`config.mk`:
```
export PLATFORM = asap7
export DESIGN_NAME = mul_seq_flat
export DESIGN_NICKNAME = d
export VERILOG_FILES = /design/src/rtl/mul_seq_if.sv /design/src/rtl/mul_seq.sv /design/src/flat_wrapper.sv
export SDC_FILE = /design/constraint.sdc
export NUM_CORES = 1
export LEC_CHECK = 0
export BUFFER_PORTS_ARGS = -buffer_cell BUFx2_ASAP7_75t_R
export CORE_ASPECT_RATIO = 0.75
export CORE_UTILIZATION = 50
export CORNER = WC
export DETAILED_ROUTE_END_ITERATION = 16
export GPL_ROUTABILITY_DRIVEN = 0
export PLACE_DENSITY = 0.73
export SYNTH_ARGS = -nofsm -noshare
export SYNTH_HDL_FRONTEND = slang
export SYNTH_SLANG_ARGS = --single-unit
export TNS_END_PERCENT = 1
```
`constraint.sdc`:
```
# times in ps, capacitances in fF
create_clock -name clk -period 980 [get_ports clk]
set_input_delay 98 -clock clk [delete_from_list [all_inputs] [get_ports clk]]
set_output_delay 98 -clock clk [all_outputs]
set_load 5 [all_outputs]
```
`src/rtl/mul_seq_if.sv`:
```
//==============================================================================
// Module      : mul_seq_if
// Description : Operand/product handshake bundle for the iterative multiplier.
// Revision    : 1.0 - initial release
//==============================================================================
`default_nettype none

interface mul_seq_if #(
    parameter int WIDTH = 32
);
    logic               in_valid;
    logic               in_ready;
    logic [WIDTH-1:0]   A;
    logic [WIDTH-1:0]   B;
    logic               A_signed;
    logic               B_signed;
    logic               out_valid;
    logic               out_ready;
    logic [2*WIDTH-1:0] P;

    modport master (
        output in_valid, A, B, A_signed, B_signed, out_ready,
        input  in_ready, out_valid, P
    );

    modport slave (
        input  in_valid, A, B, A_signed, B_signed, out_ready,
        output in_ready, out_valid, P
    );
endinterface

`default_nettype wire

```
`src/rtl/mul_seq.sv`:
```
//==============================================================================
// Module      : mul_seq
// Description : Iterative shift-add multiplier, BITS_PER_CYCLE multiplier bits
//               per clock, per-operand signed mode, full 2*WIDTH product.
// Revision    : 1.0 - initial release
//==============================================================================
`default_nettype none

module mul_seq #(
    parameter int WIDTH          = 32,
    parameter int BITS_PER_CYCLE = 1
) (
    input  wire       clk,
    input  wire       rst,
    mul_seq_if.slave  bus
);
    localparam int              c_n    = WIDTH / BITS_PER_CYCLE;
    localparam int              c_cw   = (c_n > 1) ? $clog2(c_n) : 1;
    localparam logic [c_cw-1:0] c_last = c_cw'(c_n - 1);

    localparam logic [1:0] c_idle = 2'd0;
    localparam logic [1:0] c_busy = 2'd1;
    localparam logic [1:0] c_done = 2'd2;

    logic [1:0]         r_state;
    logic [WIDTH-1:0]   r_a;
    logic [WIDTH-1:0]   r_b;
    logic [2*WIDTH-1:0] r_acc;
    logic               r_neg;
    logic [c_cw-1:0]    r_cnt;
    logic [2*WIDTH-1:0] r_p;

    logic                               w_neg_a;
    logic                               w_neg_b;
    logic [WIDTH-1:0]                   w_abs_a;
    logic [WIDTH-1:0]                   w_abs_b;
    logic [WIDTH+BITS_PER_CYCLE-1:0]    w_pp;
    logic [WIDTH+BITS_PER_CYCLE-1:0]    w_sum;
    logic [2*WIDTH+BITS_PER_CYCLE-1:0]  w_cat;
    logic [2*WIDTH-1:0]                 w_acc_nxt;
    logic [2*WIDTH-1:0]                 w_prod;
    logic                               w_unused_lo;

    // An operand counts as negative only when its mode says signed.
    assign w_neg_a = bus.A_signed & bus.A[WIDTH-1];
    assign w_neg_b = bus.B_signed & bus.B[WIDTH-1];
    assign w_abs_a = w_neg_a ? -bus.A : bus.A;
    assign w_abs_b = w_neg_b ? -bus.B : bus.B;

    // Upper half plus partial product never exceeds WIDTH+BITS_PER_CYCLE bits.
    assign w_pp      = {{WIDTH{1'b0}}, r_b[BITS_PER_CYCLE-1:0]} * {{BITS_PER_CYCLE{1'b0}}, r_a};
    assign w_sum     = {{BITS_PER_CYCLE{1'b0}}, r_acc[2*WIDTH-1:WIDTH]} + w_pp;
    assign w_cat     = {w_sum, r_acc[WIDTH-1:0]};
    assign w_acc_nxt = w_cat[2*WIDTH+BITS_PER_CYCLE-1:BITS_PER_CYCLE];
    assign w_prod    = r_neg ? -w_acc_nxt : w_acc_nxt;
    assign w_unused_lo = ^w_cat[BITS_PER_CYCLE-1:0];

    always_ff @(posedge clk) begin
        if (rst) begin
            r_state <= c_idle;
            r_a     <= '0;
            r_b     <= '0;
            r_acc   <= '0;
            r_neg   <= 1'b0;
            r_cnt   <= '0;
            r_p     <= '0;
        end else begin
            case (r_state)
                c_idle: begin
                    if (bus.in_valid) begin
                        r_a     <= w_abs_a;
                        r_b     <= w_abs_b;
                        r_neg   <= w_neg_a ^ w_neg_b;
                        r_acc   <= '0;
                        r_cnt   <= '0;
                        r_state <= c_busy;
                    end
                end
                c_busy: begin
                    r_acc <= w_acc_nxt;
                    r_b   <= r_b >> BITS_PER_CYCLE;
                    r_cnt <= r_cnt + c_cw'(1);
                    if (r_cnt == c_last) begin
                        r_p     <= w_prod;
                        r_state <= c_done;
                    end
                end
                c_done: begin
                    if (bus.out_ready) begin
                        r_state <= c_idle;
                    end
                end
                default: r_state <= c_idle;
            endcase
        end
    end

    assign bus.in_ready  = (r_state == c_idle);
    assign bus.out_valid = (r_state == c_done);
    assign bus.P         = r_p;

endmodule

`default_nettype wire

```
`src/flat_wrapper.sv`:
```
// flat-port wrapper written by rule: the top's interface ports become plain ports
module mul_seq_flat 
#(
    parameter int WIDTH          = 32,
    parameter int BITS_PER_CYCLE = 1
)
  (clk, rst, bus_in_valid, bus_A, bus_B, bus_A_signed, bus_B_signed, bus_out_ready, bus_in_ready, bus_out_valid, bus_P);
  mul_seq_if #(.WIDTH(WIDTH)) bus_i ();
  input  wire clk;
  input  wire rst;
  input wire logic [$bits(bus_i.in_valid)-1:0] bus_in_valid;
  input wire logic [$bits(bus_i.A)-1:0] bus_A;
  input wire logic [$bits(bus_i.B)-1:0] bus_B;
  input wire logic [$bits(bus_i.A_signed)-1:0] bus_A_signed;
  input wire logic [$bits(bus_i.B_signed)-1:0] bus_B_signed;
  input wire logic [$bits(bus_i.out_ready)-1:0] bus_out_ready;
  output wire logic [$bits(bus_i.in_ready)-1:0] bus_in_ready;
  output wire logic [$bits(bus_i.out_valid)-1:0] bus_out_valid;
  output wire logic [$bits(bus_i.P)-1:0] bus_P;
  assign bus_i.in_valid = bus_in_valid;
  assign bus_i.A = bus_A;
  assign bus_i.B = bus_B;
  assign bus_i.A_signed = bus_A_signed;
  assign bus_i.B_signed = bus_B_signed;
  assign bus_i.out_ready = bus_out_ready;
  assign bus_in_ready = bus_i.in_ready;
  assign bus_out_valid = bus_i.out_valid;
  assign bus_P = bus_i.P;
  mul_seq #(.WIDTH(WIDTH), .BITS_PER_CYCLE(BITS_PER_CYCLE)) u_core (.clk(clk), .rst(rst), .bus(bus_i));
endmodule
```
==> results of run 1 <==
==> tightest hold or removal path, stage by stage <==
cell and delay, ps:
BUFx2_ASAP7_75t_R 27, XNOR2x1_ASAP7_75t_R 20, OAI22x1_ASAP7_75t_R 12
==> sequential cells by signal, summed over array words and instances, names as in the netlist <==
| name | flops |
|---|---|
| u_core.bus.P | 64 |
| u_core.r_acc | 63 |
| u_core.r_a | 32 |
| u_core.r_b | 32 |
| u_core.r_cnt | 5 |
| u_core.r_state | 2 |
| u_core.r_neg | 1 |
==> cell families after synthesis <==
kind of cell,Yosys count
compound gates,511
simple gates,569
buf+inv,335
xor+xnor,179
flops,199
fa+ha+maj,9
==> layer usage <==
| metal | vias up | part of all wire (%) | track usage, % |
|---|---|---|---|
| M7 | - | 0 | 0 |
| M3 | 952 | 45 | 19.38 |
| M4 | 136 | 11 | 3.072 |
| M1 | 6147 | - | - |
| M5 | 8 | 2.8 | 1.906 |
| M2 | 8921 | 41 | 25.96 |
| M6 | 0 | 0.32 | 0.09208 |
==> area by class of cell <==
class	instances	area (sq um)
Timing Repair Buffer	151	11.34
Tap cell	136	3.966
Inverter	116	5.147
Clock inverter	12	3.353
Multi-Input combinational cell	1268	148.4
Clock buffer	20	6.619
Fill cell	2119	214.2
Sequential cell	199	58.09
==> worst paths after layout <==
| check | to | slack [ps] |
|---|---|---|
| setup / recovery | u_core.bus.P[53] | 63 |
| hold / removal | u_core.r_b[30] | 18 |
| setup reg to reg | u_core.bus.P[53] | 63 |
| hold reg to reg | u_core.r_b[22] | 92 |
==> per-stage QoR <==
stage	util [%]	std cells	hold WS, ps
floorplan	-	1802	90.90
global placement	50.30	1870	94.34
detailed placement	50.30	1870	95.11
CTS	52.51	1902	16.52
global route	52.51	1902	14.78
finish	52.51	1902	18.46
==> power breakdown <==
group	leakage (uW)	internal [uW]	switching, uW
sequential	0.517	197	9.19
combinational	2.57	42.0	43.8
clock	0.175	124	89.2
==> placed cells by master (no fill, tap or decap), drive strengths merged, types with 2 or more instances in the layout <==
cell     count
AOI21       28
AO221       15
OA211       89
NOR2        89
OA22         8
OR2         34
XOR2        66
OA222       25
INV        119
OR4         10
OR3         60
NAND2      110
AND3        56
BUF        171
AO211        7
AND2       138
XNOR2      113
AO21       109
OAI22       70
AOI211      13
DFFHQN     199
AO31        32
OAI21       34
AND5         5
MAJ          8
AND4        38
NAND3       15
OA31         3
AOI22        3
AO32        20
NOR3         7
OR5          7
OA33         2
CKINVDC      9
OA21        50
==> summary.md, run 1 <==
| Metric | Value |
|---|---|
| Cell area after layout | roughly 240 sq um |
| Post-CTS Setup Inserts | 0 |
| Hold_buf cts | 0 |
| Required time at the endpoint of the critical path | 1072 ps |
| Startpoint kind of the worst setup timing path | flop |
| Max-slew headroom | between 20% and 30% |
| Total number of clock tree sinks | around 200 |
| DRC violation total after the first TritonRoute iteration | approximately 380 |
| 1st-pass router iterations | 4 |
| Asr flop ratio synth | 0% |
| Endpoint arrival time on the critical path | 1009 ps |
| Min-Delay Startpoint | bus_B[30] |
| Endpoint type of the worst setup path | flop |
| Cells on worst reg2reg path | 12 |
| PnR Total Power | around 510 uW |
| Height of the chip | just over 20 um |
| Critical path, cell by cell | BUFx3, NOR2x1, XNOR2x2, AO32x1, AND4x1, AOI211x1, XOR2x2, AND4x1, AND4x1, AO21x1, XNOR2x2, OAI21x1 |
| DRC violations left | 0 |
| Placeable core region | between 400 and 500 sq um |
| Post-route clock period utilization | 93.58% |
| Cell with the biggest individual delay on the critical path | DFFHQNx3_ASAP7_75t_R |
| Net count of the finished layout | 1824 |
| Crit path max fanout | 32 |
| Logic depth of the worst path, buffers included | 12 |
| Pre-CTS WS | 78.31 ps |
| Critical path's top delay family | simple AND/OR/NAND/NOR gates |
| Worst-Skew Late Latency | ~120 ps |
| Slew Viols, Final | 0 |
| Count of instances resized after the clock tree is built | 0 |
| Count of vias placed by the detailed router | ~16000 |
| Global-route wire length before repair | around 7.3 mm |
| CTS tree | done |
| Via density per instance | roughly 8.5 |
| Main flop type after synthesis | DFFHQNx1_ASAP7_75t_R |
| Transition time at the pin with the least slew margin | about 250 ps |
| Post-synthesis xor/xnor area fraction | approximately an eighth |
| Synthesized area per cell | between 0.1 and 0.15 sq um |
| Die area | ~550 sq um |
| Number of distinct library cell variants in the gate-level netlist after synthesis | between 40 and 50 |
| Clock-pin slew on the worst setup and hold paths | between 20 and 25 ps |
| Synthesized net count | around 1900 |
| Wire length per cell after detailed routing | ~2.5 um |
| Total of warnings raised by yosys | 1 |
| Cell with the most instances after synthesis | BUFx2_ASAP7_75t_R |
| Gr usage total | 10.33% |
| Seq cells post-synth | 199 |
| Routed WL | roughly 4.7 mm |
| Main combinational cell family by area after synthesis | compound AO/OA/AOI/OAI gates |
| Maximum clock frequency | between 1 and 1.5 GHz |
| Final Hold Vio Count | 0 |
| Vias in the first global route | 14287 |
| Final worst slack | about 63 ps |
| Synthesized-area fraction occupied by ao, oa, aoi and oai cells | between 20% and 30% |
| Category of the critical setup timing path | reg2reg |
| Library cell occupying the most area in the post-synthesis netlist | DFFHQNx1_ASAP7_75t_R |
| Reported leakage power | 3.266 uW |
| Worst path buffer plus inverter count | 1 |
| Final worst path period need | just over 900 ps |
| Number of placement rows | 68 |
| Most area-consuming cells after synthesis | DFFHQNx1_ASAP7_75t_R (26%), XNOR2x2_ASAP7_75t_R (7.8%), BUFx2_ASAP7_75t_R (6.8%) |
| Sum of negative setup slack | 0 ps |
| IO Pins | between 100 and 150 |
| Max-capacitance violation count | 0 |
| Final setup violation count | 0 |
| Detailed-routed wire length on M4 | ~500 um |
| Area after DPL | 226.9 sq um |
| Share of layout cells above drive strength 1 | between 40% and 50% |
| Remaining antenna violation count | 0 |
| Maximum count of clock buffers along a single path | 2 |
| Number of clock buffers inserted by TritonCTS | 17 |
| Cell area after synthesis | 227.6 sq um |
| Type of the tightest min-delay check | in2reg |
| Critical path startpoint | u_core.r_b[0] |
| Antenna cells | 0 |
| Area growth syn-to-layout | 4.094% |
| Number of levels in the clock H-tree | 4 |
| Share of synthesized cell area in and, or, nand and nor gates | 23.07% |
| Power density over cell area | 2147 nW/um^2 |
| Largest net degree at the start of global routing | 101 |
| Die outline width | around 27 um |
| Critical R2R Launch | u_core.r_b[0] |
| Share of synthesized cell area in full adder, half adder and majority cells | 0.5510% |
| Clock Skew | 11.48 ps |
| Number of port buffers | approximately 140 |
| Delay contributed by the slowest stage of the critical path | around 120 ps |
| Leftover overflow at the end of global routing | 0 |
| Largest voltage drop on the vdd net | about 0.0015 V |
| Commonest cells in the synthesized netlist | BUFx2_ASAP7_75t_R (213), DFFHQNx1_ASAP7_75t_R (199), AND2x2_ASAP7_75t_R (138) |
| M3 wire length | approximately 2.1 mm |
| Fraction of synthesized cell area taken by the top area cell type | between 20% and 30% |
| Starting density of the core | 50.44% |
| Most numerous cell on the critical path | AND4x1_ASAP7_75t_R |
| Synth Instances | roughly 1800 |
| Estimated wirelength of the detail-placed design | 3.479 mm |
| WL M2 | roughly 1.9 mm |
| Proportion of synthesized chip area in sequential cells | 25.50% |
| Root buffer cell | BUFx8_ASAP7_75t_R |
| Run status | finished clean |
| Hold path cells | 3 |
| RSZ-0062 raised after global routing | false |
No activity file was read; power rests on OpenSTA's default activity.
==> run 2, diff against run 1 <==
Settings changed: PLACE_DENSITY 0.73 to 0.83.
==> summary.md, run 2 (synthesis gave the netlist of run 1 again) <==
| Metric | Value |
|---|---|
| Run status | finished, violations left |
| Violations in the final reports | slew limit |
| Final core utilization | a little over half |
| Maximum clock frequency | about 1.1 GHz |
| Share of layout cells above drive strength 1 | 43.20% |
| Hold path cells | 3 |
| Switch Pwr | 142.3 uW |
| Die area | around 550 sq um |
| Register cell area after layout | roughly 58 sq um |
| Leftover overflow at the end of global routing | 0 |
| Global-route wire length before repair | 7.275 mm |
| Slew Viols, Final | 23 |
| Number of clock buffers inserted by TritonCTS | 17 |
| Endpoint type of the worst setup path | flop |
| Count of vias placed by the detailed router | roughly 16000 |
| Number of flip-flops under the largest register name | 64 |
| IO Pins | between 100 and 150 |
| Startpoint kind of the worst setup timing path | flop |
| Top library cells by usage in the layout, fill and taps aside | DFFHQNx1_ASAP7_75t_R (197), BUFx2_ASAP7_75t_R (141), AND2x2_ASAP7_75t_R (138) |
| PnR Total Power | roughly 490 uW |
| DRC violation total after the first TritonRoute iteration | ~360 |
| Min-Delay Startpoint | bus_B[30] |
| Final worst path period need | roughly 930 ps |
| Post-route clock period utilization | between 90 and 100% |
| P_int | roughly 350 uW |
| RSZ-0062 raised after global routing | false |
| Max-slew headroom | -4.662% |
| Pre-CTS WS | 85.67 ps |
| Largest net degree at the start of global routing | 85 |
| Max-capacitance violation count | 0 |
| Endpoint arrival time on the critical path | around 1000 ps |
| Transition time at the pin with the least slew margin | 334.9 ps |
| Clock Skew | about 12 ps |
| Area growth syn-to-layout | 3.928% |
| Largest voltage drop on the vdd net | 0.001197 V |
| Number of port buffers | ~140 |
| Reg2reg end | u_core.bus.P[53] |
| Placeable core region | around 450 sq um |
| Wire length per cell after detailed routing | between 2 and 2.5 um |
| Sequential fraction of design power | between 40% and 50% |
| Root buffer cell | BUFx8_ASAP7_75t_R |
| Final setup violation count | 0 |
| Hold_buf cts | 0 |
| Die outline width | about 27 um |
| Estimated wirelength of the detail-placed design | approximately 3.5 mm |
| Sum of negative setup slack | 0 ps |
| Required time at the endpoint of the critical path | between 1000 and 1500 ps |
| Gr usage total | 10.28% |
| 1st-pass router iterations | 4 |
| Cell area after layout | 236.5 sq um |
| Area after DPL | between 200 and 250 sq um |
| Number of levels in the clock H-tree | 4 |
| DRC violations left | 0 |
| Net count of the finished layout | about 1800 |
| Most common cell after layout, fill and taps aside | DFFHQNx1_ASAP7_75t_R |
| Share of total power in combinational logic | 18.2% |
| Clock-pin slew on the worst setup and hold paths | roughly 22 ps |
| Starting density of the core | approximately 50% |
| Total number of clock tree sinks | 199 |
| Via density per instance | roughly 8.5 |
| Vias in the first global route | around 14000 |
| Reported leakage power | between 3 and 4 uW |
| Crit path max fanout | 60 |
| Remaining antenna violation count | 0 |
| Post-CTS Setup Inserts | 0 |
| Count of fill cells added during filler insertion | roughly 2100 |
| Worst reg-to-reg setup slack | 54 ps |
| Switching part of the total power | 28.76% |
| Number of placement rows | ~70 |
| Clock power share | between 40% and 50% |
| Power density over cell area | roughly 2100 nW/um^2 |
| Count of instances resized after the clock tree is built | 0 |
| Worst-Skew Late Latency | around 120 ps |
| CTS tree | done |
| Category of the critical setup timing path | reg2reg |
| Footprint of the multi-input gates | roughly 150 sq um |
| Final Hold Vio Count | 0 |
| Antenna cells | 0 |
| Height of the chip | about 20 um |
| Critical R2R Launch | u_core.r_b[0] |
| Cells on worst reg2reg path | 12 |
| Final worst slack | around 54 ps |
| Min-Delay Endpoint | u_core.r_b[30] |
| Type of the tightest min-delay check | in2reg |
| Maximum count of clock buffers along a single path | 2 |
| Routed WL | 4.747 mm |
[run 2: cell types whose count changed in the layout (fill, tap and decap cells not counted), sizes merged]
cell	change
INV	+1
BUF	-1
[run 2: worst max-delay path by stage]
stage	start	end	slack, ps
2_1_floorplan	u_core.r_b[0]	u_core.bus.P[48]	1
3_3_place_gp	u_core.r_b[0]	u_core.bus.P[53]	100
3_5_place_dp	u_core.r_b[0]	u_core.bus.P[53]	86
4_1_cts	u_core.r_b[0]	u_core.bus.P[53]	78
5_1_grt	u_core.r_b[0]	u_core.bus.P[53]	40
6_report	u_core.r_b[0]	u_core.bus.P[53]	54
[run 2: final cells by class]
class,instances,share of cell area [%]
Clock inverter,13,1.461
Multi-Input combinational cell,1268,62.73
Inverter,116,2.176
Clock buffer,19,2.460
Tap cell,136,1.677
Timing Repair Buffer,151,4.932
Sequential cell,199,24.56
[run 2: worst max-delay path, cell delays in order (launching register included)]
cell and delay [ps]:
DFFHQNx3_ASAP7_75t_R 105, BUFx6f_ASAP7_75t_R 71, INVx1_ASAP7_75t_R 88, OA211x2_ASAP7_75t_R 96
OR2x2_ASAP7_75t_R 42, AO21x1_ASAP7_75t_R 34, AO32x1_ASAP7_75t_R 73, XNOR2x2_ASAP7_75t_R 68
AND4x1_ASAP7_75t_R 64, AND4x1_ASAP7_75t_R 82, AO21x1_ASAP7_75t_R 62, XNOR2x2_ASAP7_75t_R 65
OAI21x1_ASAP7_75t_R 18
[run 2: per-stage QoR]
| stage | std cells | hold WS (ps) |
|---|---|---|
| 3_3_place_gp | 1869 | 94.49 |
| 3_5_place_dp | 1869 | 93.74 |
| 2_1_floorplan | 1802 | 90.90 |
| 4_1_cts | 1901 | 13.99 |
| 6_report | 1902 | 19.60 |
| 5_1_grt | 1902 | 16.29 |
[run 2: power groups by stage]
stage	registers [uW]	clock network [uW]	logic [uW]
detailed placement	212	0	88.8
global route	206	207	93.2
CTS	206	200	89.1
floorplan	207	0	83.3
global placement	212	0	87.6
finish	206	199	89.8
[run 2: per-layer routing]
| layer | vias up | track usage [%] | wire length, um |
|---|---|---|---|
| M2 | 8798 | 25.20 | 1870 |
| M5 | 0 | 2.521 | 154 |
| M4 | 117 | 3.611 | 568 |
| M1 | 6146 | - | - |
| M6 | 0 | 0 | 0 |
| M3 | 1019 | 18.96 | 2153 |
| M7 | - | 0 | 0 |
==> run 3, diff against run 2 <==
==> constraint.sdc (replaced) <==
# times in ps, capacitances in fF
create_clock -name clk -period 980 [get_ports clk]
set_input_delay 147 -clock clk [delete_from_list [all_inputs] [get_ports clk]]
set_output_delay 147 -clock clk [all_outputs]
set_load 5 [all_outputs]
==> summary.md, run 3 (synthesis gave the netlist of run 1 again) <==
| Metric | Value |
|---|---|
| Transition time at the pin with the least slew margin | about 300 ps |
| Number of levels in the clock H-tree | 4 |
| Required time at the endpoint of the critical path | about 1100 ps |
| Count of fill cells added during filler insertion | ~2100 |
| Register cell area after layout | between 50 and 60 sq um |
| Maximum count of clock buffers along a single path | 2 |
| Footprint of the multi-input gates | between 100 and 150 sq um |
| Power density over cell area | 2134 nW/um^2 |
| Post-route clock period utilization | between 90% and 100% |
| Final setup violation count | 0 |
| Endpoint type of the worst setup path | flop |
| RSZ-0062 raised after global routing | false |
| Worst-Skew Late Latency | 118 ps |
| Most common cell after layout, fill and taps aside | DFFHQNx1_ASAP7_75t_R |
| Final Hold Vio Count | 0 |
| Remaining antenna violation count | 0 |
| Hold_buf cts | 0 |
| Count of vias placed by the detailed router | between 15000 and 20000 |
| Critical path's top delay family | simple AND/OR/NAND/NOR gates |
| Clock-pin slew on the worst setup and hold paths | 22 ps |
| Sum of negative setup slack | 0 ps |
| Reported leakage power | approximately 3.3 uW |
| Worst path buffer plus inverter count | 1 |
| Top library cells by usage in the layout, fill and taps aside | DFFHQNx1_ASAP7_75t_R (197), BUFx2_ASAP7_75t_R (141), AND2x2_ASAP7_75t_R (138) |
| Antenna cells | 0 |
| Number of flip-flops under the largest register name | 64 |
| Type of the tightest min-delay check | in2reg |
| Vias in the first global route | 14561 |
| Max-slew headroom | 5.940% |
| Cell with the biggest individual delay on the critical path | DFFHQNx3_ASAP7_75t_R |
| Area growth syn-to-layout | 3.985% |
| Number of placement rows | ~70 |
| Via density per instance | between 8 and 9 |
| Slew Viols, Final | 0 |
| Leftover overflow at the end of global routing | 0 |
| Gr usage total | between 10% and 20% |
| Crit path max fanout | 49 |
| Critical path, cell by cell | BUFx6f, NOR2x1, XNOR2x2, AO32x1, AO21x1, AND2x2, OR4x1, OR3x1, AND4x1, AO21x1, NAND2x1, AO221x1 |
| Final cell count without fillers | between 1500 and 2000 |
| # placed instances | 1870 |
| Count of instances resized after the clock tree is built | 0 |
| Die area | roughly 550 sq um |
| Final worst path period need | roughly 910 ps |
| Placeable core region | between 400 and 500 sq um |
| Most numerous cell on the critical path | AO21x1_ASAP7_75t_R |
| Largest net degree at the start of global routing | 84 |
| Wire length per cell after detailed routing | 2.491 um |
| DRC violations left | 0 |
| Category of the critical setup timing path | reg2reg |
| Maximum clock frequency | between 1 and 1.5 GHz |
| Total number of clock tree sinks | roughly 200 |
| Routed WL | 4.738 mm |
| Startpoint kind of the worst setup timing path | flop |
| CTS tree | done |
| Largest voltage drop on the vdd net | ~0.0012 V |
| Root buffer cell | BUFx8_ASAP7_75t_R |
| Height of the chip | a little over 20 um |
| Number of clock buffers inserted by TritonCTS | 17 |
| Delay contributed by the slowest stage of the critical path | between 100 and 150 ps |
| Share of layout cells above drive strength 1 | a little over two fifths |
| Estimated wirelength of the detail-placed design | approximately 3.5 mm |
| Clock Skew | ~11 ps |
| Endpoint arrival time on the critical path | 1001 ps |
| Starting density of the core | roughly half |
| Post-CTS Setup Inserts | 0 |
| Number of port buffers | 135 |
| Max-capacitance violation count | 0 |
| DRC violation total after the first TritonRoute iteration | a little under 500 |
| 1st-pass router iterations | 4 |
| IO Pins | about 140 |
| Global-route wire length before repair | around 7.4 mm |
| Die outline width | 26.63 um |
| PnR Total Power | 504.9 uW |
| Run status | finished clean |
| Net count of the finished layout | about 1800 |
run 3: cell count changes in the layout (fill, tap and decap cells not counted), sizes merged:
cell	change
INV	-3
CKINVDC	-1
BUF	+4
run 3: stage by stage:
stage | util, % | setup slack [ps] | cell area, sq um | hold slack [ps]
2_1_floorplan | - | 1.274 | 227.6 | 90.90
3_3_place_gp | 50.31 | 68.18 | 226.9 | 94.50
3_5_place_dp | 50.31 | 64.38 | 226.9 | 94.26
4_1_cts | 52.45 | 87.92 | 236.6 | 64.98
5_1_grt | 52.45 | 56.77 | 236.6 | 66.72
6_report | 52.45 | 69.37 | 236.6 | 69.85
run 3: worst register-to-register path, stage delays in order (launching register included):
cell and delay (ps):
DFFHQNx3_ASAP7_75t_R 150, BUFx6f_ASAP7_75t_R 65, NOR2x1_ASAP7_75t_R 92, XNOR2x2_ASAP7_75t_R 67
AO32x1_ASAP7_75t_R 57, AO21x1_ASAP7_75t_R 74, AND2x2_ASAP7_75t_R 56, OR4x1_ASAP7_75t_R 59
OR3x1_ASAP7_75t_R 78, AND4x1_ASAP7_75t_R 62, AO21x1_ASAP7_75t_R 50, NAND2x1_ASAP7_75t_R 29
AO221x1_ASAP7_75t_R 48
run 3: layout make-up:
cell class | count | area share (%)
multi-input cells | 1268 | 62.70
inverters | 116 | 2.175
repair buffers | 151 | 4.812
clock buffers | 23 | 2.884
flip-flops and latches | 199 | 24.55
well taps | 136 | 1.676
clock inverters | 9 | 1.208
run 3: where the power goes:
| group | internal [uW] | total, uW | leakage (uW) | switching (uW) |
|---|---|---|---|---|
| clock | 124 | 210 | 0.170 | 85.9 |
| combinational | 42.1 | 88.1 | 2.58 | 43.4 |
| sequential | 197 | 207 | 0.517 | 9.33 |
| total | 363 | 505 | 3.26 | 139 |
run 3: path summary, 6_finish.rpt:
path,start,end,slack [ps],cells after the start
min,bus_A[30],u_core.r_a[30],70,3
max,u_core.r_b[0],u_core.bus.P[56],69,12
max reg2reg,u_core.r_b[0],u_core.bus.P[56],69,12
min reg2reg,u_core.r_b[31],u_core.r_b[30],92,2
run 3: routing by layer:
metal	track usage (%)	vias up	routed length, um	part of all wire, %
M1	-	6146	-	-
M2	25.06	8771	1804	38
M3	19.34	1119	2148	45
M4	4.228	146	635	13
M5	2.078	6	144	3.0
M6	0	0	5	0.11
M7	0	-	0	0
